## config.mk

```make
export PLATFORM = asap7
export DESIGN_NAME = stream_demux_1xn
export DESIGN_NICKNAME = d
export VERILOG_FILES = /design/src/rtl/stream_demux_pkg.sv /design/src/rtl/demux_chan_reg.sv /design/src/rtl/stream_demux_1xn.sv
export SDC_FILE = /design/constraint.sdc
export NUM_CORES = 1
export LEC_CHECK = 0
export BUFFER_PORTS_ARGS = -buffer_cell BUFx2_ASAP7_75t_R
export CAP_MARGIN = 20
export CORE_AREA = 1 1 12.1 12.3
export CORNER = WC
export CTS_CLUSTER_SIZE = 28
export DETAILED_ROUTE_END_ITERATION = 10
export DIE_AREA = 0 0 13.1 13.3
export HOLD_SLACK_MARGIN = 15.0
export PLACE_DENSITY = 0.74
export SYNTH_ARGS = -nofsm -noshare
export SYNTH_HDL_FRONTEND = slang
export SYNTH_HIERARCHICAL = 1
export SYNTH_MINIMUM_KEEP_SIZE = 0
export SYNTH_SLANG_ARGS = --single-unit
```

## constraint.sdc

```tcl
# times in ps, capacitances in fF
create_clock -name clk -period 1576 [get_ports clk]
set_input_delay 315.2 -clock clk [delete_from_list [all_inputs] [get_ports clk]]
set_output_delay 315.2 -clock clk [all_outputs]
set_load 3 [all_outputs]
```

## src/rtl/stream_demux_pkg.sv

```systemverilog
// Shared types and helpers for the registered 1-to-N stream demultiplexer.
package stream_demux_pkg;

    typedef enum logic [1:0] {
        IDLE   = 2'd0,
        LOCKED = 2'd1,
        DROP   = 2'd2
    } state_t;

    localparam int BUS_MAX_W   = 512;
    localparam int SLICE_MAX_W = 32;

    // Slice k of width w out of a flattened bus (zero-padded to BUS_MAX_W).
    function automatic logic [SLICE_MAX_W-1:0] bus_slice(
        input logic [BUS_MAX_W-1:0] bus,
        input int                   k,
        input int                   w
    );
        logic [BUS_MAX_W-1:0]   sh;
        logic [SLICE_MAX_W-1:0] mask;
        sh   = bus >> (k * w);
        mask = (w >= SLICE_MAX_W) ? '1 : ((SLICE_MAX_W'(1) << w) - SLICE_MAX_W'(1));
        return sh[SLICE_MAX_W-1:0] & mask;
    endfunction

endpackage

```

## src/rtl/demux_chan_reg.sv

```systemverilog
// Single-entry output register for one demux channel: a write wins over a
// drain, so a same-cycle drain+write keeps the slot full with the new beat.
module demux_chan_reg #(
    parameter int DATA_W = 8
) (
    input  logic              clk,
    input  logic              rst_n,
    input  logic              wr_en,
    input  logic [DATA_W-1:0] wr_data,
    input  logic              wr_last,
    input  logic              rd_ready,
    output logic              vld,
    output logic [DATA_W-1:0] data,
    output logic              last
);

    always_ff @(posedge clk or negedge rst_n) begin
        if (!rst_n) begin
            vld  <= 1'b0;
            data <= '0;
            last <= 1'b0;
        end else if (wr_en) begin
            vld  <= 1'b1;
            data <= wr_data;
            last <= wr_last;
        end else if (vld && rd_ready) begin
            vld  <= 1'b0;
        end
    end

endmodule

```

## src/rtl/stream_demux_1xn.sv

```systemverilog
// Registered, packet-locked 1-to-N stream demux: the head beat picks the
// channel, later beats follow it until in_last; bad heads drop the packet.
module stream_demux_1xn
    import stream_demux_pkg::*;
#(
    parameter int N_CH   = 8,
    parameter int DATA_W = 8,
    parameter int SEL_W  = $clog2(N_CH)
) (
    input  logic                     clk,
    input  logic                     rst_n,
    input  logic                     in_valid,
    output logic                     in_ready,
    input  logic [DATA_W-1:0]        in_data,
    input  logic [SEL_W-1:0]         in_sel,
    input  logic                     in_last,
    output logic [N_CH-1:0]          out_valid,
    input  logic [N_CH-1:0]          out_ready,
    output logic [N_CH*DATA_W-1:0]   out_data,
    output logic [N_CH-1:0]          out_last,
    output logic                     sel_err
);

    localparam logic [SEL_W:0] N_CH_L = (SEL_W+1)'(N_CH);

    state_t                      state, state_nxt;
    logic [SEL_W-1:0]            lock_sel, lock_nxt, tgt;
    logic                        tgt_free, head_ok, wr_go, sel_err_nxt;
    logic [N_CH-1:0]             wr_en, chan_free;
    logic [N_CH-1:0][DATA_W-1:0] chan_data;

    assign tgt     = (state == LOCKED) ? lock_sel : in_sel;
    assign head_ok = {1'b0, in_sel} < N_CH_L;

    // A target slot can take a beat when empty or being drained this cycle.
    always_comb begin
        tgt_free = 1'b0;
        for (int k = 0; k < N_CH; k++) begin
            if (tgt == SEL_W'(k)) tgt_free = chan_free[k];
        end
    end

    for (genvar k = 0; k < N_CH; k++) begin : g_chan
        assign chan_free[k] = !out_valid[k] || out_ready[k];
        assign wr_en[k]     = wr_go && (tgt == SEL_W'(k));

        demux_chan_reg #(.DATA_W(DATA_W)) u_reg (
            .clk      (clk),
            .rst_n    (rst_n),
            .wr_en    (wr_en[k]),
            .wr_data  (in_data),
            .wr_last  (in_last),
            .rd_ready (out_ready[k]),
            .vld      (out_valid[k]),
            .data     (chan_data[k]),
            .last     (out_last[k])
        );
    end

    assign out_data = chan_data;

    always_comb begin
        state_nxt   = state;
        lock_nxt    = lock_sel;
        in_ready    = 1'b0;
        wr_go       = 1'b0;
        sel_err_nxt = 1'b0;
        unique case (state)
            IDLE: begin
                in_ready = head_ok ? tgt_free : 1'b1;
                if (in_valid && in_ready) begin
                    if (head_ok) begin
                        wr_go    = 1'b1;
                        lock_nxt = in_sel;
                        if (!in_last) state_nxt = LOCKED;
                    end else begin
                        sel_err_nxt = 1'b1;
                        if (!in_last) state_nxt = DROP;
                    end
                end
            end
            LOCKED: begin
                in_ready = tgt_free;
                if (in_valid && in_ready) begin
                    wr_go = 1'b1;
                    if (in_last) state_nxt = IDLE;
                end
            end
            DROP: begin
                in_ready = 1'b1;
                if (in_valid && in_last) state_nxt = IDLE;
            end
            default: state_nxt = IDLE;
        endcase
    end

    always_ff @(posedge clk or negedge rst_n) begin
        if (!rst_n) begin
            state    <= IDLE;
            lock_sel <= '0;
            sel_err  <= 1'b0;
        end else begin
            state    <= state_nxt;
            lock_sel <= lock_nxt;
            sel_err  <= sel_err_nxt;
        end
    end

endmodule

```

# Yosys cells after proc, flatten, opt, wreduce, memory -nomap -nowiden
# Index checks and enable logic that the tools add are counted.
# W data, S select, Z words.
totals:
  regBits: 85
  latch_bits: 0
  mem_bits_rw: 0
  mem_bits_ro: 0
  input_bits: 23
  output_inout_bits: 82
  elab_cells: 121
  n_memories: 0
op_classes:
  addsub: 0
  n_mul: 0
  n_div: 0
  order_cmp: 0
  eq_ne: 14
  shift: 0
  n_mux: 34
  n_bitwise: 0
  n_reduce_logical: 47
ops:
  columns: ["op", "n"]
  rows:
  - ["$mux W1", 26]
  - ["$logic_and A1 B1 Y1", 18]
  - ["$reduce_bool A2 Y1", 8]
  - ["$eq A3 B3 Y1 const B", 4]
  - ["$mux W2", 5]
  - ["$logic_not A1 Y1", 8]
  - ["$logic_or A1 B1 Y1", 8]
  - ["$ne A2 B2 Y1 const B", 4]
  - ["$eq A3 B2 Y1 const B", 2]
  - ["$pmux W2 S3", 1]
  - ["$reduce_and A5 Y1", 1]
  - ["$eq A3 B1 Y1 const B", 1]
  - ["$logic_not A3 Y1", 1]
  - ["$mux W3", 1]
  - ["$eq A2 B1 Y1 const B", 1]
  - ["$eq A2 B2 Y1 const B", 1]
  - ["$logic_not A2 Y1", 1]
  - ["$ne A2 B1 Y1 const B", 1]
  - ["$pmux W1 S2", 1]
  - ["$reduce_and A2 Y1", 1]
  - ["$reduce_or A2 Y1", 1]

# Depth between registers and ports, before layout
# Gate-level depths: netlist (run 1).
depth:
  word_depth: 16
  ltp_mapped: 11

# Cells and area by module
# The synthesis (run 1) kept the hierarchy.
by_module_without_submodules:
  columns: ["module", "n_inst", "cells_per_inst", "area_each_um2"]
  rows:
  - ["demux_chan_reg", 8, 43, 6.634]
  - ["stream_demux_1xn", 1, 64, 6.678]

# Worst setup path before layout (run 1)
# Ideal clock, no wire load.
synth_path:
  path_type: "in2out"
  start: "input in_sel[2]"
  end: "output in_ready"
  arrival_time_ps: 583.7
  t_required_ps: 1260.8
  path_slack_ps: 677.1
  stages: 6
  path_buffers: 1
  cell_sequence: "AND2x2 -> AO32x1 -> OA211x2 -> AO21x1 -> OR4x1 -> BUFx6f"
synth_via:
  elab_chain_cells: 11
  elab_cells_between_ends: 18
  cone_classes: "eq/ne: 7; mux: 10; reduce/logical: 1"
synth_lines:
  columns: ["item", "line", "source"]
  rows:
  - ["from (decl)", "stream_demux_1xn.sv:15", "input logic [SEL_W-1:0] in_sel,"]
  - ["$mux W3 *", "stream_demux_1xn.sv:32", "assign tgt = (state == LOCKED) ? lock_sel : in_sel;"]
  - ["$logic_not A3 Y1", "stream_demux_1xn.sv:39", "if (tgt == SEL_W'(k)) tgt_free = chan_free[k];"]
  - ["$mux W1 (7 in a row)", "stream_demux_1xn.sv:39", null]
  - ["$mux W1 *", "stream_demux_1xn.sv:39", null]
  - ["$pmux W1 S2 *", "stream_demux_1xn.sv:68", "unique case (state)"]
  - ["to (decl)", "stream_demux_1xn.sv:13", "output logic in_ready,"]
# Mark *: on every way between the ends. The rest lies on a longest branch, timed or not.

# Final worst setup path (run 1)
# Same ends and word-level chain as after synthesis.

==> results.yml, run 1 <==
die:
  floorplan.initialDensity: 0.488
  fp-row-count: 41
  die_w_um: 13.1
  core_um2: 123
  design.die.area_um2: 174
  io_pins: 105
  die_h_um: 13.3
placed_design:
  gp_congestion: 0.540
  placed_area_um2: 68.6
  place_inst: 651
  dp_hpwl_um: 848
  io_buffer_count: 103
power:
  power_density_nw_per_um2: 3890
  leakage_nw: 595
  ir_drop_v: 0.00202
  pwr-share-comb: 0.513
  pwr-share-seq: 0.381
  p_sw_frac: 0.383
  pwr-share-clk: 0.106
  p_int_w: 0.000168
  p_sw_w: 0.000105
sta:
  slew_headroom: 0.259
  max_freq_mhz: 996
  tns_ps: 0
  final-setup-viol-count: 0
  fin_crit_ps: 1004
  period_share: 0.637
  tightestPinTransition_ps: 237
  whs_ps: 112
  drv_slew: 0
  rsz0062_at_grt: "false"
  fin_worst_skew_ps: 6.49
  finalHoldViolCount: 0
final_layout:
  area.growth.synth_to_final_pct: 17.5
  final_cells: 666
  drive_above_1_share: 0.370
  design_area_um2: 70.2
  final_common_cell: "BUFx2"
  utilization: 0.573
  n_antenna_cell: 0
  num-nets-final: 603
  final_cell_mix: "106 x BUFx2, 100 x INVx1, 84 x DFFASRHQNx1, 84 x TIEHIx1, 75 x AO21x2"
detailed_routing:
  num_vias: 3897
  wirelength_um: 1180
  drc_errors: 0
  postRouteAntennaNets: 0
  dr.pass1.iters: 4
  vias_per_cell: 5.85
  wire_per_inst_um: 1.78
  drt-initial-drc-count: 175
global_route:
  grt_util_all_layers: 0.0854
  top_usage_layer: "M2"
  grt-ovfl-total: 0
  use_m3: 0.175
  grt_max_degree: 51
  grt_pass1_vias: 3727
  m2_usage: 0.187
  grt_pass1_wl_um: 1860
  use_m4: 0.0280
setup_path:
  path_delay_family: "compound AO/OA/AOI/OAI gates"
  cp.required_ps: 1261
  critPathArrivalTime_ps: 689
  endpoint_kind: "primary output"
  cpMostUsedCell: "BUFx2"
  crit_type: "in -> out"
  start_kind: "input port"
  path_cells: "BUFx2, AND2x2, AO32x1, OA211x2, AO21x1, OR4x1, BUFx2"
  cp_slowest_cell: "OR4x1"
  slowest_delay_ps: 98
  path_max_fanout: 9
  timing.critical_path.buf_inv: 2
clock_network:
  htreeDepth: 3
  cts_sinks: 84
  clock_path_buffers: 2
  cts_resized: 0
  path_clk_slew_ps: 36
  tritoncts: "built"
  cts_buffers: 9
  cts_hold_buf: 0
  ctsRootBufferMaster: "BUFx4"
  postCtsSetupBuffers: 0
  clk_latency_ps: 92
logic_synthesis:
  synthTopCellsByArea: "DFFASRHQNx1 53%, AO21x2 13%, NOR2x1 11%"
  yosys.area.top_type: "DFFASRHQNx1"
  yosysWarnings: 40
  synth_compound_area_frac: 0.172
  syn_area_per_cell_um2: 0.146
  synth-adder-area-share: 0
  synth_comb_area_leader: "compound AO/OA/AOI/OAI gates"
  synthDistinctLibCells: 22
  ys_seq_elements: 84
  syn_area_um2: 59.7
  synth_cells: 408
  synth_xor_area_frac: 0
  ys_seq_area_frac: 0.533
  synth_simple_gate_area_frac: 0.139
  post-synth-top-area-fraction: 0.533
worst_hold_path:
  worstHoldPathType: "reg -> reg"
flow_run:
  drv_cap: 0
status:
  status: "completed"
[cells by family (layout without fill, tap and decap cells)]
group	Yosys count	after routing
buffers and inverters	119	220
AOI/OAI and AO/OA	101	101
and+or+nand+nor	94	94
DFF	84	84
other	10	85
[Yosys cell counts (all sizes together)]
cell type / number
OA21: 5
NOR2: 74
AOI21: 1
OAI21: 1
BUF: 18
AO32: 5
OA211: 3
AND2: 10
NAND2: 3
AO21: 86
TIEHI: 9
DFFASRHQN: 84
INV: 101
OR4: 1
AND3: 6
TIELO: 1
[worst paths after layout]
kind	start	end	slack, ps	cells past startpoint
worst max-delay path	in_sel[2]	in_ready	572	7
worst min-delay path	g_chan[0].u_reg/vld	g_chan[0].u_reg/vld	112	2
worst max register to register	state[0]	g_chan[5].u_reg/data[6]	929	9
worst min register to register	g_chan[0].u_reg/vld	g_chan[0].u_reg/vld	112	2
max in group asynchronous	rst_n	g_chan[6].u_reg/data[0]	1108	2
min in group asynchronous	rst_n	g_chan[0].u_reg/data[0]	250	1
[state kept, by name, indices dropped and copies added, names as in the netlist]
signal,cells
g_chan.u_reg/vld,8
state,1
lock_sel,3
g_chan.u_reg/data,64
g_chan.u_reg/last,8
[layer usage]
layer  share of wire  wire length [um]
M7                 0                 0
M6                 0                 0
M5             0.044                52
M4             0.094               111
M3              0.51               601
M2              0.35               419
[through the flow]
| stage | total power, W | setup WS, ps |
|---|---|---|
| after global placement | 0.000244 | 579 |
| final | 0.000273 | 572 |
| after CTS | 0.000274 | 575 |
| after floorplan | 0.000218 | 677 |
| after global routing | 0.000284 | 561 |
| after detailed placement | 0.000246 | 576 |
[power by group through the flow]
| stage | sequential (W) | clock [W] | combinational [W] |
|---|---|---|---|
| floorplan | 0.000103 | 0 | 0.000116 |
| global placement | 0.000105 | 0 | 0.000139 |
| detailed placement | 0.000105 | 0 | 0.000140 |
| CTS | 0.000104 | 0.0000291 | 0.000141 |
| global route | 0.000106 | 0.0000307 | 0.000147 |
| finish | 0.000104 | 0.0000290 | 0.000140 |
[worst min-delay path: stages, from the launching register on]
cell	delay, ps
DFFASRHQNx1	82
INVx1	19
AO21x2	38
[cell type report]
type / count / area, um^2
Sequential cell: 84 / 31.8
Tap cell: 82 / 2.39
Clock buffer: 14 / 1.52
Multi-Input combinational cell: 195 / 18.6
Timing Repair Buffer: 104 / 7.61
Inverter: 101 / 4.43
Tie cell: 85 / 3.72
Fill cell: 693 / 52.3
Clock inverter: 1 / 0.0729
Note: power is estimated with default switching activity, not from simulation.
==> run 2, diff against run 1 <==
PLACE_DENSITY = 0.77   (was 0.74)
clock period = 915 ps   (was 1576 ps; I/O delays follow)
==> results.yml, run 2 (synthesized netlist as in run 1, its figures left out) <==
status:
  status: "completed"
detailed_routing:
  wl_m4_um: 134
  m2_length_um: 396
  drt-initial-drc-count: 147
  m3WireLength_um: 579
  num_vias: 3945
  drc_errors: 0
  wire_per_inst_um: 1.78
  dr.pass1.iters: 2
  postRouteAntennaNets: 0
  vias_per_cell: 5.91
  wirelength_um: 1190
final_layout:
  n_antenna_cell: 0
  drive_above_1_share: 0.371
  regMostFlops: "g_chan.u_reg/data"
  fillCellCount: 719
  final_cell_mix: "103 x BUFx2, 100 x INVx1, 84 x DFFASRHQNx1, 84 x TIEHIx1, 75 x AO21x2"
  utilization: 0.575
  area.growth.synth_to_final_pct: 17.9
  ff_latch_area_um2: 31.8
  largest_registers: "g_chan.u_reg/data: 64 flops, g_chan.u_reg/last: 8 flops, g_chan.u_reg/vld: 8 flops"
  multiInputGateArea_um2: 18.6
  final_common_cell: "BUFx2"
  final_cells: 667
  largest_reg_flops: 64
  num-nets-final: 603
sta:
  period_share: 0.841
  final-setup-viol-count: 0
  fin_crit_ps: 770
  fin_worst_skew_ps: 6.00
  finalHoldViolCount: 0
  tightestPinTransition_ps: 235
  rsz0062_at_grt: "false"
  slew_headroom: 0.266
  max_freq_mhz: 1300
  drv_slew: 0
  tns_ps: 0
worst_hold_path:
  worstHoldPathType: "reg -> reg"
power:
  ir_drop_v: 0.00315
  leakage_nw: 601
  power_density_nw_per_um2: 6750
  finalPower_w: 0.000476
flow_run:
  drv_cap: 0
setup_path:
  cp_slowest_cell: "DFFASRHQNx1"
  cp.required_ps: 732
  path_max_fanout: 9
  start_kind: "register"
  critPathArrivalTime_ps: 587
  path_cells: "AND2x2, AO32x1, OA211x2, AO21x1, OR4x1, BUFx2"
  slowest_delay_ps: 128
  crit_type: "reg -> out"
  endpoint_kind: "primary output"
global_route:
  grt_util_all_layers: 0.0864
  grt_pass1_wl_um: 1870
  grt_pass1_vias: 3689
  grt-ovfl-total: 0
  grt_max_degree: 51
die:
  floorplan.initialDensity: 0.488
  fp-row-count: 41
  die_h_um: 13.3
  die_w_um: 13.1
  io_pins: 105
  core_um2: 123
  design.die.area_um2: 174
clock_network:
  cts_resized: 0
  cts_buffers: 9
  ctsRootBufferMaster: "BUFx4"
  path_clk_slew_ps: 38
  htreeDepth: 3
  clk_latency_ps: 93
  clock_path_buffers: 2
  postCtsSetupBuffers: 0
  cts_hold_buf: 0
  tritoncts: "built"
  cts_sinks: 84
placed_design:
  dp_hpwl_um: 854
  place_inst: 651
  gp_congestion: 0.539
  io_buffer_count: 103
[run 2: cell count changes in the layout (fill, tap and decap cells not counted), sizes merged]
cell | before | now
INV | 102 | 105
BUF | 118 | 116
[run 2: final timing paths]
| path | cells after the start | from | to | slack [ps] |
|---|---|---|---|---|
| hold / removal | 2 | g_chan[3].u_reg/vld | g_chan[3].u_reg/vld | 110 |
| setup reg to reg | 9 | state[0] | g_chan[1].u_reg/data[7] | 265 |
| hold reg to reg | 2 | g_chan[3].u_reg/vld | g_chan[3].u_reg/vld | 110 |
| max in group asynchronous | 2 | rst_n | g_chan[2].u_reg/data[1] | 585 |
| min in group asynchronous | 1 | rst_n | g_chan[4].u_reg/data[5] | 114 |
| setup / recovery | 6 | state[0] | in_ready | 145 |
[run 2: critical path: cells and delay by family (launching register included)]
family	cells	cell delay, ps
AO/OA/AOI/OAI	3	151
buffers and inverters	1	59
flip-flops	1	128
AND/OR/NAND/NOR	2	153
[run 2: metrics by stage]
stage               hold slack, ps  cell area (um^2)  worst slack (ps)
floorplan                      107              63.0               280
detailed placement             112              68.6               179
global route                   116              70.5               128
global placement               112              68.6               186
finish                         110              70.5               145
CTS                            111              70.5               146
[run 2: routing by layer]
metal,share of wire,global-route usage
M2,0.33,0.188
M3,0.49,0.172
M4,0.11,0.0231
M5,0.062,0.0436
M6,0,0
M7,0,0
[run 2: cell type report]
| class | instances | area share |
|---|---|---|
| clock inverter | 4 | 0.00497 |
| tap | 82 | 0.0339 |
| timing repair buffer | 104 | 0.108 |
| sequential | 84 | 0.452 |
| multi-input combinational | 195 | 0.264 |
| clock buffer | 12 | 0.0213 |
| inverter | 101 | 0.0629 |
| tie | 85 | 0.0528 |
[run 2: where the power goes]
group	internal [W]	leakage (nW)	total (W)	switching, W
clock	0.0000257	32.3	0.0000553	0.0000296
sequential	0.000148	200	0.000179	0.0000304
combinational	0.000118	369	0.000242	0.000123
==> run 3, diff against run 2 <==
ABC_AREA = 1   (was unset)
CORE_AREA = 1 1 12.6 12.8   (was 1 1 12.1 12.3)
DIE_AREA = 0 0 13.6 13.8   (was 0 0 13.1 13.3)
PLACE_DENSITY = 0.74   (was 0.77)
clock period = 760 ps   (was 915 ps; I/O delays follow)
==> results.yml, run 3 <==
clock_network:
  cts_sinks: 84
  clk_latency_ps: 94
  cts_resized: 0
  clock_path_buffers: 2
  postCtsSetupBuffers: 0
  path_clk_slew_ps: 39
  ctsRootBufferMaster: "BUFx4"
  cts_hold_buf: 0
  cts_buffers: 9
  tritoncts: "built"
  htreeDepth: 3
die:
  floorplan.initialDensity: 0.489
  die_h_um: 13.8
  io_pins: 105
  core_um2: 134
  fp-row-count: 43
  die_w_um: 13.6
  design.die.area_um2: 188
detailed_routing:
  wire_per_inst_um: 1.75
  drt-initial-drc-count: 92
  wirelength_um: 1250
  postRouteAntennaNets: 0
  num_vias: 4217
  m2_length_um: 421
  wl_m4_um: 111
  routed.top_layer: "M5"
  dr.pass1.iters: 4
  vias_per_cell: 5.93
  m3WireLength_um: 643
  drc_errors: 0
logic_synthesis:
  synth_compound_area_frac: 0.158
  yosysWarnings: 40
  syn_area_per_cell_um2: 0.147
  syn_area_um2: 65.6
  yosys.area.top_type: "DFFASRHQNx1"
  async_flop_share: 1.00
  synthTopCellsByArea: "DFFASRHQNx1 49%, OAI21x1 16%, NAND2x1 12%"
  synth_comb_area_leader: "simple AND/OR/NAND/NOR gates"
  synth_cells: 446
  ys_seq_elements: 84
  yosys-top-cells-count: "101 x INVx1, 88 x OAI21x1, 87 x NAND2x1, 84 x DFFASRHQNx1"
  synthDistinctLibCells: 21
  synth.most_common_cell: "INVx1"
  synth_simple_gate_area_frac: 0.200
  post-synth-top-area-fraction: 0.486
  ys_seq_area_frac: 0.486
  synth_xor_area_frac: 0
  ys.flop_type: "DFFASRHQNx1"
  synth-adder-area-share: 0
sta:
  fin_crit_ps: 694
  period_share: 0.913
  finalHoldViolCount: 0
  max_freq_mhz: 1440
  rsz0062_at_grt: "false"
  drv_slew: 0
  slew_headroom: 0.218
  tns_ps: 0
  final-setup-viol-count: 0
  tightestPinTransition_ps: 250
  fin_worst_skew_ps: 6.67
final_layout:
  fillCellCount: 712
  final_cell_mix: "106 x BUFx2, 101 x INVx1, 88 x OAI21x1"
  num-nets-final: 643
  final_common_cell: "BUFx2"
  ff_latch_area_um2: 31.8
  largest_reg_flops: 64
  n_antenna_cell: 0
  multiInputGateArea_um2: 23.5
  drive_above_1_share: 0.238
  final_cells: 711
  largest_registers: "g_chan.u_reg/data: 64 flops, g_chan.u_reg/last: 8 flops, g_chan.u_reg/vld: 8 flops"
  regMostFlops: "g_chan.u_reg/data"
  area.growth.synth_to_final_pct: 16.7
setup_path:
  timing.critical_path.buf_inv: 3
  path_delay_family: "buffers and inverters"
  start_kind: "register"
  path_max_fanout: 14
  cp.required_ps: 608
  critPathArrivalTime_ps: 542
  path_cells: "BUFx2, NAND2x1, OAI21x1, BUFx2, NAND3x1, NAND2x1, NOR2x1, NAND2x1, BUFx2"
  crit_type: "reg -> out"
  endpoint_kind: "primary output"
  slowest_delay_ps: 91
  cp_slowest_cell: "DFFASRHQNx1"
power:
  power_density_nw_per_um2: 7220
  leakage_nw: 662
  ir_drop_v: 0.00270
global_route:
  grt-ovfl-total: 0
  grt_max_degree: 68
  grt_pass1_wl_um: 1990
  grt_util_all_layers: 0.0845
  grt_pass1_vias: 4026
placed_design:
  place_inst: 695
  dp_hpwl_um: 948
  io_buffer_count: 103
  gp_congestion: 0.587
worst_hold_path:
  worstHoldPathType: "in -> reg"
flow_run:
  drv_cap: 0
status:
  status: "completed"
==> run 3: path summary, 6_finish.rpt <==
kind	to	depth (start not counted)	slack [ps]	start
min in group asynchronous	g_chan[7].u_reg/data[6]	1	102	rst_n
worst max-delay path	in_ready	9	66	state[0]
max in group asynchronous	g_chan[5].u_reg/data[6]	2	480	rst_n
worst max register to register	g_chan[6].u_reg/data[4]	11	78	state[0]
worst min-delay path	g_chan[0].u_reg/vld	2	67	out_ready[0]
worst min register to register	g_chan[6].u_reg/data[3]	1	81	g_chan[6].u_reg/data[3]
==> run 3: cell families after synthesis <==
| group | count (synthesis) |
|---|---|
| other cells | 10 |
| compound gates | 89 |
| buf+inv | 129 |
| flops | 84 |
| simple gates | 134 |
==> run 3: final cells by class <==
| type | count | share of cell area |
|---|---|---|
| Multi-Input combinational cell | 223 | 0.307 |
| Tie cell | 85 | 0.0486 |
| Timing Repair Buffer | 107 | 0.102 |
| Sequential cell | 84 | 0.416 |
| Clock buffer | 13 | 0.0219 |
| Tap cell | 86 | 0.0328 |
| Clock inverter | 3 | 0.00400 |
| Inverter | 110 | 0.0676 |
==> run 3: stage by stage <==
step | total power (W) | util | setup WS, ps | cell area (um^2) | hold WS (ps)
final | 0.000552 | 0.570 | 65.8 | 76.5 | 66.7
after CTS | 0.000556 | 0.570 | 64.8 | 76.5 | 65.7
after detailed placement | 0.000488 | 0.556 | 68.9 | 74.5 | 82.8
after floorplan | 0.000425 | - | 180 | 68.9 | 78.5
after global routing | 0.000575 | 0.570 | 42.2 | 76.5 | 61.1
after global placement | 0.000483 | 0.556 | 80.6 | 74.5 | 81.7
==> run 3: worst reg2reg max path: stages (launching register included) <==
cell	delay, ps
DFFASRHQNx1	86
BUFx2	80
AND2x2	54
NOR2x2	26
NOR2x1	46
NAND3x1	28
NAND2x1	29
NOR2x1	28
AOI21x1	73
AND3x2	137
NAND2x1	43
OAI21x1	17
==> run 3: where the power goes <==
part / total (W) / internal (W) / switching [W]
Combinational: 0.000264 / 0.000101 / 0.000163
Clock: 0.0000701 / 0.0000342 / 0.0000358
Sequential: 0.000218 / 0.000177 / 0.0000408
==> run 3: layer usage <==
layer,vias up,GRT usage
M1,1577,-
M2,2325,0.180
M3,232,0.174
M4,83,0.0265
M5,0,0.0349
M6,0,0
M7,-,0
